File: config.mk
export PLATFORM = asap7
export DESIGN_NAME = alu_mdu_decoder
export DESIGN_NICKNAME = d
export VERILOG_FILES = /design/src/rtl/alu_mdu_decoder.sv
export SDC_FILE = /design/constraint.sdc
export NUM_CORES = 1
export LEC_CHECK = 0
export BUFFER_PORTS_ARGS = -buffer_cell BUFx2_ASAP7_75t_R
export CAP_MARGIN = 0
export CELL_PAD_IN_SITES_DETAIL_PLACEMENT = 1
export CELL_PAD_IN_SITES_GLOBAL_PLACEMENT = 1
export CORE_MARGIN = 1
export CORE_UTILIZATION = 35
export CORNER = TC
export CTS_CLUSTER_SIZE = 10
export DETAILED_ROUTE_END_ITERATION = 10
export HOLD_SLACK_MARGIN = 8.0
export MAX_ROUTING_LAYER = M5
export PLACE_DENSITY = 0.64
export SYNTH_ARGS = -nofsm -noshare
export SYNTH_HDL_FRONTEND = slang
export SYNTH_SLANG_ARGS = --single-unit
File: constraint.sdc
# times in ps, capacitances in fF
create_clock -name clk -period 950 [get_ports clk]
set_input_delay 142.5 -clock clk [delete_from_list [all_inputs] [get_ports clk]]
set_output_delay 142.5 -clock clk [all_outputs]
set_load 0.5 [all_outputs]
File: src/rtl/alu_mdu_decoder.sv
// ALU control decoder with an iterative RV32M/RV64M multiply/divide unit.
// The MDU takes one bit per cycle and raises stall while it is busy.
module alu_mdu_decoder #(
  parameter int XLEN     = 32,
  parameter bit ENABLE_M = 1'b1
) (
  input  logic            clk,
  input  logic            rst,
  input  logic            valid_i,
  input  logic            flush,
  input  logic [6:0]      opcode,
  input  logic [2:0]      funct3,
  input  logic [6:0]      funct7,
  input  logic [1:0]      ALUOp,
  input  logic [XLEN-1:0] rs1_val,
  input  logic [XLEN-1:0] rs2_val,
  output logic [3:0]      ALUControl,
  output logic            mext_op,
  output logic            stall,
  output logic            mdu_valid,
  output logic [XLEN-1:0] mdu_result
);

  localparam int              CW      = $clog2(XLEN);
  localparam logic [CW-1:0]   LAST    = CW'(XLEN - 1);
  localparam logic [XLEN-1:0] MIN_INT = {1'b1, {(XLEN-1){1'b0}}};

  typedef enum logic [1:0] {IDLE, MUL, DIV, DONE} state_t;

  state_t state_q, state_d;

  logic sub_sra;

  // NOTE: every always_comb output gets a default first, so no path can infer a latch.
  always_comb begin
    sub_sra    = funct7[5] & opcode[5];
    ALUControl = 4'b0000;
    case (ALUOp)
      2'b01: begin
        case (funct3)
          3'b000:  ALUControl = 4'b0001;
          3'b001:  ALUControl = 4'b1010;
          3'b100:  ALUControl = 4'b1011;
          3'b101:  ALUControl = 4'b1100;
          default: ALUControl = 4'b0000;
        endcase
      end
      2'b10: begin
        case (funct3)
          3'b000:  ALUControl = sub_sra ? 4'b0001 : 4'b0000;
          3'b001:  ALUControl = 4'b0111;
          3'b010:  ALUControl = 4'b0101;
          3'b011:  ALUControl = 4'b0110;
          3'b100:  ALUControl = 4'b0100;
          3'b101:  ALUControl = sub_sra ? 4'b1001 : 4'b1000;
          3'b110:  ALUControl = 4'b0011;
          default: ALUControl = 4'b0010;
        endcase
      end
      default: ALUControl = 4'b0000;
    endcase
  end

  assign mext_op = ENABLE_M && (opcode == 7'b0110011) && (funct7 == 7'b0000001) && (ALUOp == 2'b10);

  logic            accept, sign_a, sign_b, div_zero, div_ovf, special;
  logic [XLEN-1:0] mag_a, mag_b, special_res;

  // Operands are reduced to magnitudes; the sign fix-up happens once at the end.
  always_comb begin
    accept = valid_i & mext_op & ~flush;
    if (funct3[2]) begin
      sign_a = ~funct3[0] & rs1_val[XLEN-1];
      sign_b = ~funct3[0] & rs2_val[XLEN-1];
    end else begin
      sign_a = (funct3[1:0] != 2'b11) & rs1_val[XLEN-1];
      sign_b = ~funct3[1] & rs2_val[XLEN-1];
    end
    mag_a    = sign_a ? -rs1_val : rs1_val;
    mag_b    = sign_b ? -rs2_val : rs2_val;
    div_zero = funct3[2] & (rs2_val == '0);
    div_ovf  = funct3[2] & ~funct3[0] & (rs1_val == MIN_INT) & (rs2_val == '1);
    special  = div_zero | div_ovf;
    if (div_zero) special_res = funct3[1] ? rs1_val : '1;
    else          special_res = funct3[1] ? '0 : MIN_INT;
  end

  logic [2*XLEN-1:0] p_q, mul_step, div_step, step_p, prod_signed;
  logic [XLEN-1:0]   b_q, quo, rem, fin_res, pending_q, held_q;
  logic [XLEN:0]     hi_sum, rem_shift, diff;
  logic [1:0]        f3_q;
  logic [CW-1:0]     count_q;
  logic              neg_q, sign_a_q;

  // p_q holds {accumulator, multiplier} for MUL and {remainder, dividend/quotient} for DIV.
  always_comb begin
    hi_sum    = {1'b0, p_q[2*XLEN-1:XLEN]} + (p_q[0] ? {1'b0, b_q} : '0);
    mul_step  = {hi_sum, p_q[XLEN-1:1]};
    rem_shift = {p_q[2*XLEN-1:XLEN], p_q[XLEN-1]};
    diff      = rem_shift - {1'b0, b_q};
    div_step  = diff[XLEN] ? {rem_shift[XLEN-1:0], p_q[XLEN-2:0], 1'b0}
                           : {diff[XLEN-1:0], p_q[XLEN-2:0], 1'b1};
    step_p      = (state_q == MUL) ? mul_step : div_step;
    prod_signed = neg_q ? -step_p : step_p;
    quo         = neg_q ? -step_p[XLEN-1:0] : step_p[XLEN-1:0];
    rem         = sign_a_q ? -step_p[2*XLEN-1:XLEN] : step_p[2*XLEN-1:XLEN];
    if (state_q == MUL)
      fin_res = (f3_q == 2'b00) ? prod_signed[XLEN-1:0] : prod_signed[2*XLEN-1:XLEN];
    else
      fin_res = f3_q[1] ? rem : quo;
  end

  // NOTE: the datapath has no reset; every field is loaded on acceptance before it is read.
  always_ff @(posedge clk) begin
    if (state_q == IDLE && accept) begin
      p_q      <= {{XLEN{1'b0}}, mag_a};
      b_q      <= mag_b;
      neg_q    <= sign_a ^ sign_b;
      sign_a_q <= sign_a;
      f3_q     <= funct3[1:0];
      count_q  <= '0;
    end else if (state_q == MUL || state_q == DIV) begin
      p_q     <= step_p;
      count_q <= count_q + CW'(1);
    end
  end

  // NOTE: sequential state is written with non-blocking assignments only.
  always_ff @(posedge clk) begin
    if (rst) begin
      state_q   <= IDLE;
      pending_q <= '0;
      held_q    <= '0;
    end else begin
      state_q <= state_d;
      if (state_q == IDLE && accept && special)
        pending_q <= special_res;
      else if ((state_q == MUL || state_q == DIV) && count_q == LAST && !flush)
        pending_q <= fin_res;
      if (mdu_valid)
        held_q <= pending_q;
    end
  end

  always_comb begin
    state_d = state_q;
    case (state_q)
      IDLE: if (accept) state_d = !funct3[2] ? MUL : (special ? DONE : DIV);
      MUL, DIV: begin
        if (flush)                 state_d = IDLE;
        else if (count_q == LAST)  state_d = DONE;
      end
      DONE:    state_d = IDLE;
      default: state_d = IDLE;
    endcase
  end

  // A flushed or reset DONE cycle never publishes its pending result.
  always_comb begin
    stall      = (state_q == MUL) || (state_q == DIV) || (state_q == IDLE && valid_i && mext_op);
    mdu_valid  = (state_q == DONE) && !flush && !rst;
    mdu_result = mdu_valid ? pending_q : held_q;
  end

endmodule

File: asap7_excerpts/config.mk
# Excerpt of asap7/config.mk
# A value set with ?= is a default, which the design's own settings replace.
export DONT_USE_CELLS          = *x1p*_ASAP7* *xp*_ASAP7*
export DONT_USE_CELLS          += SDF* ICG*
export IO_PLACER_H             ?= M4
export IO_PLACER_V             ?= M5
export MIN_ROUTING_LAYER       ?= M2
export MIN_CLK_ROUTING_LAYER   ?= M4
export MAX_ROUTING_LAYER       ?= M7
File: asap7_excerpts/tech.lef
# Excerpt of asap7/lef/asap7_tech_1x_201209.lef
LAYER M2
  TYPE ROUTING ;
  DIRECTION HORIZONTAL ;
  WIDTH 0.018 ;
  PITCH 0.045 0.036 ;
END M2
LAYER M3
  TYPE ROUTING ;
  DIRECTION VERTICAL ;
  PITCH 0.036 ;
  WIDTH 0.018 ;
END M3
LAYER M4
  TYPE ROUTING ;
  DIRECTION HORIZONTAL ;
  PITCH 0.048 ;
  WIDTH 0.024 ;
END M4
LAYER M5
  TYPE ROUTING ;
  DIRECTION VERTICAL ;
  PITCH 0.048 ;
  WIDTH 0.024 ;
END M5
LAYER M6
  TYPE ROUTING ;
  DIRECTION HORIZONTAL ;
  PITCH 0.064 ;
  WIDTH 0.032 ;
END M6
LAYER M7
  TYPE ROUTING ;
  DIRECTION VERTICAL ;
  PITCH 0.064 ;
  WIDTH 0.032 ;
  TYPE ROUTING ;
  DIRECTION VERTICAL ;
END M7
# Excerpt of asap7/lef/asap7sc7p5t_28_R_1x_220121a.lef
SITE asap7sc7p5t
  CLASS CORE ;
  SIZE 0.054 BY 0.270 ;
END asap7sc7p5t
File: asap7_excerpts/setRC.tcl
# Excerpt of asap7/setRC.tcl
# kohm/um and fF/um, for estimates until the routed wires are extracted.
set_layer_rc -layer M2 -resistance 4.62311E-02 -capacitance 1.84542E-01
set_layer_rc -layer M3 -resistance 3.63251E-02 -capacitance 1.53955E-01
set_layer_rc -layer M4 -resistance 2.03083E-02 -capacitance 1.89434E-01
set_layer_rc -layer M5 -resistance 1.93005E-02 -capacitance 1.71593E-01
set_layer_rc -layer M6 -resistance 1.18619E-02 -capacitance 1.76146E-01
set_layer_rc -layer M7 -resistance 1.25311E-02 -capacitance 1.47030E-01
set_wire_rc -signal -resistance 3.23151E-02 -capacitance 1.73323E-01
set_wire_rc -clock -resistance 5.13971E-02 -capacitance 1.44549E-01
File: asap7_excerpts/cells.lib
/* Parts of the Liberty data used for synthesis and timing (excerpt, values as in the source).
   Cells: for some kinds of gate, the type with the most instances after synthesis of run 1. It also
   covers part of the worst setup path after layout of run 1. Delay tables are given for some arcs
   of that path. Of an arc's conditions, only those that set its delay on the path are kept. Further
   tables are examples, with their first few index points only. All files have the units and
   conditions of the first. Other cells, attributes and tables are omitted. */
/* asap7/lib/NLDM/asap7sc7p5t_AO_RVT_TT_nldm_211120.lib.gz */
library (asap7sc7p5t_AO_RVT_TT_nldm_211120) {
  delay_model : table_lookup;
  capacitive_load_unit (1,ff);
  leakage_power_unit : "1pW";
  time_unit : "1ps";
  voltage_unit : "1V";
  input_threshold_pct_fall : 50;
  input_threshold_pct_rise : 50;
  nom_temperature : 25;
  nom_voltage : 0.7;
  output_threshold_pct_fall : 50;
  output_threshold_pct_rise : 50;
  slew_lower_threshold_pct_fall : 10;
  slew_lower_threshold_pct_rise : 10;
  slew_upper_threshold_pct_fall : 90;
  slew_upper_threshold_pct_rise : 90;
  operating_conditions (PVT_0P7V_25C) {
    process : 1;
    temperature : 25;
    voltage : 0.7;
  }
  lu_table_template (delay_template_7x7_x1) {
    variable_1 : input_net_transition;
    variable_2 : total_output_net_capacitance;
  }
  cell (AO21x1_ASAP7_75t_R) {
    area : 0.08748;
    leakage_power () {
      value : 121.333;
    }
    pin (Y) {
      direction : output;
      function : "(A1 * A2) + (B)";
    }
    pin (A1) {
      direction : input;
      capacitance : 0.556025;
    }
    pin (A2) {
      direction : input;
      capacitance : 0.57002;
    }
    pin (B) {
      direction : input;
      capacitance : 0.570737;
    }
  }
  cell (AOI21x1_ASAP7_75t_R) {
    area : 0.11664;
    pin (Y) {
      direction : output;
      function : "(!A1 * !B) + (!A2 * !B)";
      timing () {
        related_pin : "B";
        timing_sense : negative_unate;
        timing_type : combinational;
        when : "(A1 * !A2)";
        cell_rise (delay_template_7x7_x1) {
          index_1 ("5, 10, 20, 40, 80, 160, 320");
          index_2 ("0.36, 0.72, 1.44, 2.88, 5.76, 11.52, 23.04");
          values ( \
            "8.80199, 10.2761, 13.1697, 18.8431, 30.0584, 52.3643, 96.8933", \
            "10.3047, 11.7541, 14.7002, 20.4118, 31.6265, 53.9589, 98.4339", \
            "13.0771, 14.8806, 17.9231, 23.5692, 34.8207, 57.2122, 101.641", \
            "16.8376, 19.17, 23.2923, 30.0869, 41.5055, 63.7484, 108.211", \
            "21.7051, 24.8988, 30.3837, 39.5375, 54.1464, 77.5279, 121.396", \
            "28.1571, 32.4026, 39.7459, 52.1511, 71.3536, 102.296, 149.052", \
            "36.7224, 42.3474, 52.0501, 68.4358, 94.4841, 135.466, 197.9" \
          );
        }
      }
    }
    pin (A1) {
      direction : input;
      capacitance : 1.11252;
    }
    pin (A2) {
      direction : input;
      capacitance : 0.963289;
    }
    pin (B) {
      direction : input;
      capacitance : 1.13437;
    }
  }
}
/* asap7/lib/NLDM/asap7sc7p5t_INVBUF_RVT_TT_nldm_220122.lib.gz */
library (asap7sc7p5t_INVBUF_RVT_TT_nldm_211120) {
  cell (BUFx2_ASAP7_75t_R) {
    area : 0.0729;
    leakage_power () {
      value : 136.426;
    }
    pin (Y) {
      direction : output;
      function : "A";
    }
    pin (A) {
      direction : input;
      capacitance : 0.534279;
    }
  }
}
/* asap7/lib/NLDM/asap7sc7p5t_SEQ_RVT_TT_nldm_220123.lib */
library (asap7sc7p5t_SEQ_RVT_TT_nldm_220123) {
  power_lut_template (passive_power_template_7x1) {
    variable_1 : input_transition_time;
  }
  cell (DFFHQNx1_ASAP7_75t_R) {
    area : 0.2916;
    leakage_power () {
      value : 229.737;
    }
    pin (QN) {
      direction : output;
      function : "IQN";
    }
    pin (CLK) {
      direction : input;
      capacitance : 0.474736;
      internal_power () {
        when : "(!D * !QN)";
        fall_power (passive_power_template_7x1) {
          index_1 ("5, 10, 20");
          values ( \
            "0.573837, 0.570405, 0.564506" \
          );
        }
      }
    }
    pin (D) {
      direction : input;
      capacitance : 0.558822;
    }
    ff (IQN,IQNN) {
      clocked_on : "CLK";
      next_state : "!D";
    }
  }
}
/* asap7/lib/NLDM/asap7sc7p5t_SIMPLE_RVT_TT_nldm_211120.lib.gz */
library (asap7sc7p5t_SIMPLE_RVT_TT_nldm_211120) {
  lu_table_template (delay_template_7x7_x1) {
    variable_1 : input_net_transition;
    variable_2 : total_output_net_capacitance;
  }
  power_lut_template (power_template_7x7_x1) {
    variable_1 : input_transition_time;
    variable_2 : total_output_net_capacitance;
  }
  cell (AND2x2_ASAP7_75t_R) {
    area : 0.08748;
    leakage_power () {
      value : 149.786;
    }
    pin (Y) {
      direction : output;
      function : "(A * B)";
      internal_power () {
        related_pin : "B";
        rise_power (power_template_7x7_x1) {
          index_1 ("5, 10");
          index_2 ("1.44, 2.88");
          values ( \
            "0.175097, 0.183024", \
            "0.171715, 0.179555" \
          );
        }
      }
    }
    pin (A) {
      direction : input;
      capacitance : 0.483326;
    }
    pin (B) {
      direction : input;
      capacitance : 0.526322;
    }
  }
  cell (OR3x1_ASAP7_75t_R) {
    area : 0.08748;
    pin (Y) {
      direction : output;
      function : "(A) + (B) + (C)";
      timing () {
        related_pin : "C";
        timing_sense : positive_unate;
        timing_type : combinational;
        cell_rise (delay_template_7x7_x1) {
          index_1 ("5, 10, 20, 40, 80, 160, 320");
          index_2 ("0.72, 1.44, 2.88, 5.76, 11.52, 23.04, 46.08");
          values ( \
            "14.2553, 17.3658, 23.2396, 34.7111, 57.4736, 102.87, 193.593", \
            "16.0139, 19.159, 25.0419, 36.5235, 59.279, 104.677, 195.392", \
            "19.1532, 22.2542, 28.1275, 39.6234, 62.4006, 107.812, 198.546", \
            "23.645, 26.787, 32.7036, 44.2243, 67.0239, 112.446, 203.179", \
            "29.68, 32.863, 38.6719, 50.3791, 73.158, 118.585, 209.32", \
            "37.4762, 40.8174, 46.7366, 58.2082, 81.0515, 126.735, 217.438", \
            "46.9761, 50.6463, 56.7742, 68.2082, 91.0297, 136.649, 227.424" \
          );
        }
      }
    }
    pin (A) {
      direction : input;
      capacitance : 0.591509;
    }
    pin (B) {
      direction : input;
      capacitance : 0.553062;
    }
    pin (C) {
      direction : input;
      capacitance : 0.553348;
    }
  }
}
== Word-level counts from Yosys, hierarchy flattened ==
Index checks and enable logic that the tools add are counted.
Operators by class
  equality and inequality tests: 19
  reduce and logical (&&, ||, !) cells: 22
  bitwise operators: 16
  add/subtract/negate cells: 8
  multiplexer cells: 32
Operators with widths (number)
  $mux W32: 16
  $mux W64: 3
  $neg A32 Y32: 4
  $eq A32 B32 Y1 const B: 2
  $neg A64 Y64: 1
  $add A32 B32 Y33: 1
  $sub A33 B32 Y33: 1
  $logic_not A32 Y1: 1
  $pmux W4 S7: 1
  $pmux W4 S4: 1
  $and A1 B1 Y1: 11
  $logic_and A1 B1 Y1: 10
  $eq A3 B3 Y1 const B: 3
  $mux W2: 4
  $pmux W4 S2: 1
  $eq A7 B1 Y1 const B: 1
  $eq A7 B6 Y1 const B: 1
  $eq A2 B2 Y1 const B: 3
  $eq A3 B2 Y1 const B: 2
  $pmux W2 S3: 1
  $add A5 B1 Y5 const B: 1
  $eq A5 B5 Y1 const B: 1
  $mux W1: 5
  $eq A2 B1 Y1 const B: 2
  13 further kinds: 20
Storage, ports and cells
  input bits: 87
  output and inout bits: 39
  word-level logic and storage cells: 107
  register bits after elaboration: 171

== Logic depth before layout (Yosys ltp) ==
Gate-level depths: netlist of run 1.
  word-level depth: 9
  gate-level depth with buffers: 22

== Worst setup path before layout of run 1 ==
Ideal clock, no wire load.
  path type: register to register
  from: reg p_q[0]
  to: reg pending_q[28]
  arrival: 758.7 ps
  slack: 171.2 ps
  cell stages (with the launch flop): 22
  clock period less this slack: 778.8 ps
  setup time: 20.1 ps
  buffers on the path: 5
  cell sequence: DFFHQNx1 BUFx3 BUFx2 BUFx2 BUFx2 BUFx2 OR2x2 FAx1 OA21x2 AO32x1 OR3x1 AND3x1 OA211x2 AO21x1 OR3x1 AO32x1 OR5x1 OR5x1 NAND3x1 AND3x1 OA211x2 OA211x2
Between the ends
  longest elaborated chain between the ends: 9
Ends and longest elaborated chain
  from (decl): RTL line 88  | logic [2*XLEN-1:0] p_q, mul_step, div_step, step_p, prod_signed;
  from (signal assigned): RTL line 116  | p_q <= {{XLEN{1'b0}}, mag_a};
  from (signal assigned): RTL line 123  | p_q <= step_p;
  $mux W32: RTL line 97  | hi_sum = {1'b0, p_q[2*XLEN-1:XLEN]} + (p_q[0] ? {1'b0, b_q} : '0);
  $add A32 B32 Y33: RTL line 97
  $mux W64 (*): RTL line 103  | step_p = (state_q == MUL) ? mul_step : div_step;
  $neg A64 Y64 / $neg A32 Y32 (equally long branches): RTL line 104, 106
  $mux W64 / $mux W32 (equally long branches): RTL line 104, 106
  $mux W32 (on tied branches): RTL line 108, 110
  $mux W32 (*): RTL line 107  | if (state_q == MUL)
  $mux W32 (*): RTL line 138  | else if ((state_q == MUL || state_q == DIV) && count_q == LAST && !flush)
  $mux W32 (*): RTL line 136  | if (state_q == IDLE && accept && special)
  to (signal assigned): RTL line 137  | pending_q <= special_res;
  to (signal assigned): RTL line 139  | pending_q <= fin_res;
  to (decl): RTL line 89  | logic [XLEN-1:0] b_q, quo, rem, fin_res, pending_q, held_q;
Every way passes the cells marked *; elsewhere a longest branch is shown, timed or not. The select of a mux whose other input is x is not followed.
A chain may end at the register's enable or synchronous reset.

== Final worst setup path of run 1 ==
  from: reg p_q[41]
  to: reg pending_q[29]
Between the ends
  longest elaborated chain between the ends: 9
Ends and longest elaborated chain
  $sub A33 B32 Y33: RTL line 100  | diff = rem_shift - {1'b0, b_q};
  $mux W64: RTL line 101  | div_step = diff[XLEN] ? {rem_shift[XLEN-1:0], p_q[XLEN-2:0], 1'b0}
  $mux W64 (*): RTL line 103
  $neg A64 Y64, or another cell as far along: RTL line 104  | prod_signed = neg_q ? -step_p : step_p;
  $mux W64, or another cell as far along: RTL line 104
  $mux W32 (on tied branches): RTL line 108, 110
  $mux W32 (*): RTL line 107
  $mux W32 (*): RTL line 138
  $mux W32 (*): RTL line 136
Marked as above.

== The excerpt's cells in the synthesized netlist of run 1 ==
Instances and area
  AND2x2: number 272, total area 23.795 µm²
  AO21x1: number 251, total area 21.957 µm²
  BUFx2: number 179, total area 13.049 µm²
  DFFHQNx1: number 171, total area 49.864 µm²
  OR3x1: number 92, total area 8.048 µm²
  AOI21x1: number 79, total area 9.215 µm²
  other types (49): number 1681, total area 192.485 µm²
  all cells: number 2725, total area 318.413 µm²

== Slew, load and delay along the final worst setup path of run 1 ==
Loads are pin plus wire capacitance. Wire resistance can move a delay away from a plain table lookup.
Start of the path
  path type: register to register
  launch clock arrival: 86.4 ps
Arc by arc
  DFFHQNx1: timing arc CLK -> QN, edge in and out rise -> rise, wire delay to the input 0.0 ps, input transition 14.7 ps, fanout 15, load capacitance 13.11 fF, arc delay 105.0 ps
  INVx1: timing arc A -> Y, edge in and out rise -> fall, wire delay to the input 2.5 ps, input transition 128.0 ps, fanout 5, load capacitance 4.17 fF, arc delay 47.4 ps
  AO22x1: timing arc A2 -> Y, edge in and out fall -> fall, wire delay to the input 0.4 ps, input transition 58.7 ps, fanout 2, load capacitance 1.25 fF, arc delay 38.8 ps
  AO32x1: timing arc B1 -> Y, edge in and out fall -> fall, wire delay to the input 0.1 ps, input transition 16.5 ps, fanout 2, load capacitance 2.23 fF, arc delay 37.8 ps
  AO21x1: timing arc B -> Y, edge in and out fall -> fall, wire delay to the input 0.6 ps, input transition 22.6 ps, fanout 2, load capacitance 1.95 fF, arc delay 30.0 ps
  AOI21x1: timing arc B -> Y, edge in and out fall -> rise, wire delay to the input 0.2 ps, input transition 18.5 ps, fanout 18, load capacitance 14.12 fF, arc delay 64.3 ps
  OA21x2: timing arc A1 -> Y, edge in and out rise -> rise, wire delay to the input 3.1 ps, input transition 134.9 ps, fanout 20, load capacitance 20.83 fF, arc delay 85.6 ps
  XNOR2x2: timing arc B -> Y, edge in and out rise -> rise, wire delay to the input 1.5 ps, input transition 102.9 ps, fanout 27, load capacitance 25.72 fF, arc delay 92.3 ps
  AND3x1: timing arc C -> Y, edge in and out rise -> rise, wire delay to the input 7.0 ps, input transition 127.8 ps, fanout 1, load capacitance 0.61 fF, arc delay 36.5 ps
  OR3x1: timing arc C -> Y, edge in and out rise -> rise, wire delay to the input 0.0 ps, input transition 14.1 ps, fanout 11, load capacitance 10.69 fF, arc delay 55.9 ps
  AND4x1: timing arc A -> Y, edge in and out rise -> rise, wire delay to the input 2.7 ps, input transition 102.5 ps, fanout 5, load capacitance 3.71 fF, arc delay 60.4 ps
  AND5x1: timing arc D -> Y, edge in and out rise -> rise, wire delay to the input 0.2 ps, input transition 42.5 ps, fanout 3, load capacitance 2.50 fF, arc delay 53.1 ps
  OA21x2: timing arc A2 -> Y, edge in and out rise -> rise, wire delay to the input 0.1 ps, input transition 32.8 ps, fanout 1, load capacitance 1.01 fF, arc delay 27.4 ps
  XNOR2x2: timing arc B -> Y, edge in and out rise -> fall, wire delay to the input 0.1 ps, input transition 13.1 ps, fanout 1, load capacitance 0.57 fF, arc delay 34.2 ps
  AO221x1: timing arc A1 -> Y, edge in and out fall -> fall, wire delay to the input 0.0 ps, input transition 9.4 ps, fanout 1, load capacitance 0.94 fF, arc delay 30.9 ps
  AOI221x1: timing arc B2 -> Y, edge in and out fall -> rise, wire delay to the input 0.1 ps, input transition 16.6 ps, fanout 1, load capacitance 0.72 fF, arc delay 16.6 ps
At the end point
  arrival: 921.2 ps
  required time: 1023.7 ps
  slack: 102.5 ps

==> results.md, run 1 <==
* Post-synthesis simple-gate area fraction at 0.3164
* Max Slew Vio Count at 0
* Starting Density at 0.3526
* Clk root buf: BUFx8
* CTS tree: done
* Post-route ant nets at 0
* Period minus WS final at 847.5 ps
* Post-DP Area at about 320 µm²
* Total Wirelength at 10.99 mm
* Area share of fa/ha/maj cells after synthesis at 0.01158
* Nets at 2781
* Crit start category: register
* Seq cells post-synth at 171
* Final Cell Area at ~330 µm²
* Ys async rst share at 0
* Total CTS buffers at 17
* DPL Wire Length at around 8.6 mm
* Worst EP arrival at slightly above 900 ps
* Pin count of the biggest net entering global routing at roughly 110
* Crit Path Max Fanout at 27
* Pwr Density at 6623 mW/mm²
* Worst-margin pin slew at 231.0 ps
* M3 WL at 5.422 mm
* Unique masters post-synth at 55
* CTS Hold Bufs at 0
* Ys flop type: DFFHQNx1
* Gp weighted congestion at 0.7203
* Most frequent cells in the layout: AND2x2, AO21x1, AND3x1, DFFHQNx1, XNOR2x2
* Vias at approximately 27000
* Synthesized area at ~320 µm²
* Total Routing Usage GR at 0.1619
* DP Worst Slack at 120.9 ps
* Residual DRC at 0
* Die height at 32.16 µm
* Fin cells at 2982
* Status: completed
* Crit path required time at 1024 ps
* Syn_nets at 2814
* Fmax at 1180 MHz
* Share of post-route cells with drive strength above 1 at 0.4031
* Area growth syn-to-layout at 3.796%
* Average wire per standard cell at 3.686 µm
* Vias per cell at ~9.2
* Post-CTS setup buffers at 0
* Post-Place Cells at 2951
* M2 Wirelength at between 4 and 5 mm
* Critical Path Sink Type: register
* Worst Skew at between 20 and 25 ps
* Detailed Route Iter0 Violations at around 620
* N_diodes at 0
* Mapped Cells at 2725
* Max stage delay on crit path at 105 ps
* Sequential fraction of the synthesis area at 0.1566
* Complex-gate fraction of the synthesized area at 0.3215
* Final hold viol count at 0
* Worst IR Drop VDD at 1.975 mV
* CTS Sinks at 171
* Yosys warns at 1
* First-pass GRT wire length at 15.67 mm
* CTS clk-pin slew, worst paths at 16 ps
* Period utilisation layout at 0.8921
* Worst setup margin at 102.5 ps
* Endpoints failing setup at 0
* Max layer used: M5
* Post-route setup TNS at 0 ps
* Pleak at ~300 nW
* Placeable Area at 903.1 µm²
* MaxCap Viol Count at 0
* Largest family of logic cells by synthesized area: compound AO/OA/AOI/OAI gates
* Die Wd at between 30 and 40 µm
* XOR/XNOR Fraction of Synth Area at 0.1197
* Worst-case clock buffer depth at 2
* CP max stage cell: DFFHQNx1
* Die area at 0.001034 mm²
* I/O Buffers at 125
* Synthesized area per cell at between 0.1 and 0.15 µm²
* Unrepaired setup endpoints after global routing: no
* Slew headroom at 0.2783
* Most common cell after layout, fill and taps aside: AND2x2
* CTS H-tree depth at 4
* Routed wl M4 at roughly 960 µm
* Later-pin clock latency in the skew report at 98 ps
* Worst path cell trace: INVx1, AO22x1, AO32x1, AO21x1, AOI21x1, OA21x2, XNOR2x2, AND3x1, OR3x1, AND4x1, AND5x1, OA21x2, XNOR2x2, AO221x1, AOI221x1
* CTS resizes at 0
* HP Class: reg -> reg
* Final core occ at 0.3660
* # IOs at 126
* Setup CP Type: reg -> reg
* Vias in the first global route at 24500
* # rows at 111
* Total gr overflow at 0
* Drt pass-1 iters at 4
synthesized netlist by cell type, types with 16 or more instances:
cell type / count / area (µm²)
MAJx2: 25 / 3.281
OR4x1: 36 / 3.674
NOR2x1: 97 / 8.486
AOI211x1: 22 / 3.849
NAND2x1: 135 / 11.81
XOR2x2: 64 / 10.26
AO21x1: 251 / 21.96
AND5x1: 30 / 3.499
NOR3x1: 33 / 5.293
INVx1: 156 / 6.823
BUFx2: 179 / 13.05
OAI22x1: 20 / 2.916
OA211x2: 75 / 8.748
DFFHQNx1: 171 / 49.86
BUFx3: 17 / 1.487
OR5x1: 16 / 1.866
OR3x1: 92 / 8.048
OR2x2: 62 / 5.424
AOI221x1: 17 / 3.470
AO22x1: 41 / 5.380
NAND3x1: 24 / 3.849
AO221x1: 38 / 5.540
OA222x2: 27 / 4.724
AND3x1: 188 / 16.45
OA21x2: 134 / 13.68
AND4x1: 62 / 6.328
AO32x1: 41 / 4.782
XNOR2x2: 166 / 26.62
AND2x2: 272 / 23.79
AOI21x1: 79 / 9.215
AO31x2: 20 / 4.666
OAI21x1: 55 / 6.415
path summary, 6_finish.rpt:
kind | startpoint | to | slack (ps) | depth (start not counted)
max | p_q[41] | pending_q[29] | 102 | 15
min | p_q[3] | p_q[3] | 56 | 1
max reg2reg | p_q[41] | pending_q[29] | 102 | 15
min reg2reg | p_q[3] | p_q[3] | 56 | 1
cell type report:
cell class	count	area, µm²
timing repair buffer	156	12.17
clock buffer	24	6.751
inverter	166	7.421
multi-input combinational	2180	244.9
clock inverter	7	1.210
sequential	171	49.91
tap	278	8.106
fill	5461	572.6
state kept, by name (all words and copies together), names as in the netlist:
register	count
p_q	64
b_q	32
held_q	32
pending_q	32
count_q	5
f3_q	2
state_q	2
neg_q	1
sign_a_q	1
per-stage QoR:
stage	hold slack [ps]	total power, mW
detailed placement	55.96	1.911
finish	56.45	2.189
floorplan	52.90	1.690
global route	58.93	2.249
global placement	55.61	1.898
CTS	56.05	2.170
kinds of logic (layout without fill, tap and decap cells):
kind of cell             Yosys count  count (layout)
adder cells (fa/ha/maj)           27              27
AO/OA/AOI/OAI                    858             858
AND/OR/NAND/NOR                 1058            1058
flip-flops                       171             171
XOR/XNOR                         237             237
buffers and inverters            374             353
worst max-delay path, delay by kind of cell, from the launching register on:
kind	cells	cell delay [ps]
simple gates	4	206
compound gates	8	331
buf+inv	1	47
xor+xnor	2	127
flops	1	105
power breakdown:
group / internal (mW) / switching (mW)
clock: 0.155 / 0.104
combinational: 0.692 / 0.853
sequential: 0.295 / 0.0886
layer usage:
layer,vias up,track usage
M5,0,0.02990
M3,1687,0.2577
M4,206,0.02876
M2,15700,0.2862
M6,0,-
M7,-,-
M1,9797,-
Note: power is estimated with default switching activity, not from simulation.
==> run 2: changes to the inputs <==
--- a/config.mk
+++ b/config.mk
@@ -7,8 +7,6 @@
 export LEC_CHECK = 0
 export BUFFER_PORTS_ARGS = -buffer_cell BUFx2_ASAP7_75t_R
 export CAP_MARGIN = 0
-export CELL_PAD_IN_SITES_DETAIL_PLACEMENT = 1
-export CELL_PAD_IN_SITES_GLOBAL_PLACEMENT = 1
 export CORE_MARGIN = 1
 export CORE_UTILIZATION = 35
 export CORNER = TC
@@ -16,7 +14,7 @@
 export DETAILED_ROUTE_END_ITERATION = 10
 export HOLD_SLACK_MARGIN = 8.0
 export MAX_ROUTING_LAYER = M5
-export PLACE_DENSITY = 0.64
+export PLACE_DENSITY = 0.54
 export SYNTH_ARGS = -nofsm -noshare
 export SYNTH_HDL_FRONTEND = slang
 export SYNTH_SLANG_ARGS = --single-unit
==> constraint.sdc (replaced) <==
# times in ps, capacitances in fF
create_clock -name clk -period 900 [get_ports clk]
set_input_delay 135 -clock clk [delete_from_list [all_inputs] [get_ports clk]]
set_output_delay 135 -clock clk [all_outputs]
set_load 0.5 [all_outputs]
==> run 2 against run 1 <==
Net effect: the run now ends with max-slew violations unresolved; utilization increased by 0.13 points; via count is 0.94% lower; power increased by 5.3%; sequential power rose by 1%; global-route usage shrank 1.1 points; clock-buffer cell count shrank 1; final cell count increased by 0.44%; sequential share of layout area down 0.054 points; worst setup slack worse by 3.8 ps; critical path type unchanged; largest cell class unchanged.
==> results.md, run 2 (synthesis gave the netlist of run 1 again) <==
* Status: finished, violations left (was completed)
* Failing checks: max-slew violations
* CTS Hold Bufs at 0 (unchanged)
* Detailed Route Iter0 Violations at 732 (was 622)
* Crit start category: register (unchanged)
* Crit Path Max Fanout at 27 (unchanged)
* Final hold viol count at 0 (unchanged)
* Slew headroom at -0.07734 (was 0.2783)
* Total power at 2.304 mW (was 2.189 mW)
* Vias at 27130 (was 27390)
* Vias per cell at 9.058 (was 9.184)
* Most common cell after layout, fill and taps aside: AND2x2 (unchanged)
* Critical Path Sink Type: register (unchanged)
* Period utilisation layout at 0.8904 (was 0.8921)
* Average wire per standard cell at 3.436 µm (was 3.686 µm)
* Most frequent cells in the layout: AND2x2, AO21x1, AND3x1, DFFHQNx1, XNOR2x2 (unchanged)
* Crit path required time at 967 ps (was 1024 ps)
* Nets at 2793 (was 2781)
* Max Slew Vio Count at 25 (was 0)
* Starting Density at 0.3526 (unchanged)
* Total Wirelength at 10.29 mm (was 10.99 mm)
* Worst Skew at 8.281 ps (was 21.29 ps)
* I/O Buffers at 125 (unchanged)
* Worst-case clock buffer depth at 2 (unchanged)
* Total Routing Usage GR at 0.1513 (was 0.1619)
* Post-route ant nets at 0 (unchanged)
* HP Class: reg -> reg (unchanged)
* Later-pin clock latency in the skew report at 86 ps (was 98 ps)
* Die Wd at 32.16 µm (unchanged)
* Worst IR Drop VDD at 2.463 mV (was 1.975 mV)
* DPL Wire Length at 8.102 mm (was 8.587 mm)
* Worst EP arrival at 868 ps (was 921 ps)
* # IOs at 126 (unchanged)
* Fmax at 1248 MHz (was 1180 MHz)
* Total gr overflow at 0 (unchanged)
* MaxCap Viol Count at 0 (unchanged)
* Area growth syn-to-layout at 4.167% (was 3.796%)
* Fillers at 4332 (was 5461)
* First-pass GRT wire length at 14.79 mm (was 15.67 mm)
* Die area at 0.001034 mm² (unchanged)
* Unrepaired setup endpoints after global routing: no (unchanged)
* Pwr Density at 6946 mW/mm² (was 6623 mW/mm²)
* Largest Register: p_q (unchanged)
* Placeable Area at 903.1 µm² (unchanged)
* Share of post-route cells with drive strength above 1 at 0.4060 (was 0.4031)
* CTS clk-pin slew, worst paths at 15 ps (was 16 ps)
* Vias in the first global route at 23310 (was 24500)
* Gp weighted congestion at 0.7184 (was 0.7203)
* Reg2reg setup slack at 99 ps (was 102 ps)
* CTS H-tree depth at 4 (unchanged)
* Period minus WS final at 801.3 ps (was 847.5 ps)
* CTS resizes at 0 (unchanged)
* Die height at 32.16 µm (unchanged)
* Setup CP Type: reg -> reg (unchanged)
* Post-route setup TNS at 0 ps (unchanged)
* # rows at 111 (unchanged)
* Drt pass-1 iters at 4 (unchanged)
* Endpoints failing setup at 0 (unchanged)
* Max FFs per register at 64 (unchanged)
* Total CTS buffers at 17 (unchanged)
* CTS tree: done (unchanged)
* N_diodes at 0 (unchanged)
* Worst-margin pin slew at 344.8 ps (was 231.0 ps)
* CTS Sinks at 171 (unchanged)
* Residual DRC at 0 (unchanged)
* Pin count of the biggest net entering global routing at 85 (was 108)
* Post-CTS setup buffers at 0 (unchanged)
* Clk root buf: BUFx8 (unchanged)
* Pleak at 300.8 nW (was 299.8 nW)
[run 2: layout make-up]
type	instances	area (µm²)	share of cell area
Multi-Input combinational cell	2180	244.9	0.7384
Inverter	166	7.421	0.02237
Sequential cell	171	49.91	0.1505
Clock buffer	23	6.371	0.01921
Clock inverter	9	1.895	0.005715
Tap cell	278	8.106	0.02444
Timing Repair Buffer	168	13.05	0.03934
[run 2: report_power, final]
group	switching, mW	internal (mW)
registers	0.0763	0.312
clock network	0.114	0.156
logic	0.907	0.738
total	1.10	1.21
[run 2: path summary, 6_finish.rpt]
path,from,endpoint,cells after the start
worst max-delay path,p_q[58],pending_q[29],15
worst min-delay path,p_q[3],p_q[3],1
worst max register to register,p_q[58],pending_q[29],15
worst min register to register,p_q[3],p_q[3],1
[run 2: per-layer routing]
layer  vias to the layer above  routed length (µm)  track usage
M5                           0                 193      0.01984
M1                        9823                   -            -
M7                           -                   0            -
M6                           0                   0            -
M2                       15350                4149       0.2851
M3                        1792                5077       0.2394
M4                         161                 870      0.01751
[run 2: critical path, stage by stage (launching register included)]
cell and delay, ps:
DFFHQNx1 95, INVx2 34, AO22x1 42, AO32x1 33
AO32x1 37, AOI221x1 73, OA21x2 44, XNOR2x2 79
OA221x2 69, NAND2x1 37, AND4x1 55, AND5x1 53
OA21x2 28, XNOR2x2 34, AO221x1 31, AOI221x1 16
[run 2: stage by stage]
stage / hold WS (ps) / cell area, µm² / util / setup WS, ps / instances
after floorplan: 52.90 / 318.4 / - / 121.2 / 2725
after global placement: 55.91 / 323.4 / 0.3581 / 106.3 / 2963
after detailed placement: 56.10 / 323.4 / 0.3581 / 102.8 / 2963
after CTS: 56.10 / 331.7 / 0.3673 / 115.7 / 2995
after global routing: 59.58 / 331.7 / 0.3673 / 85.59 / 2995
final: 56.61 / 331.7 / 0.3673 / 98.65 / 2995
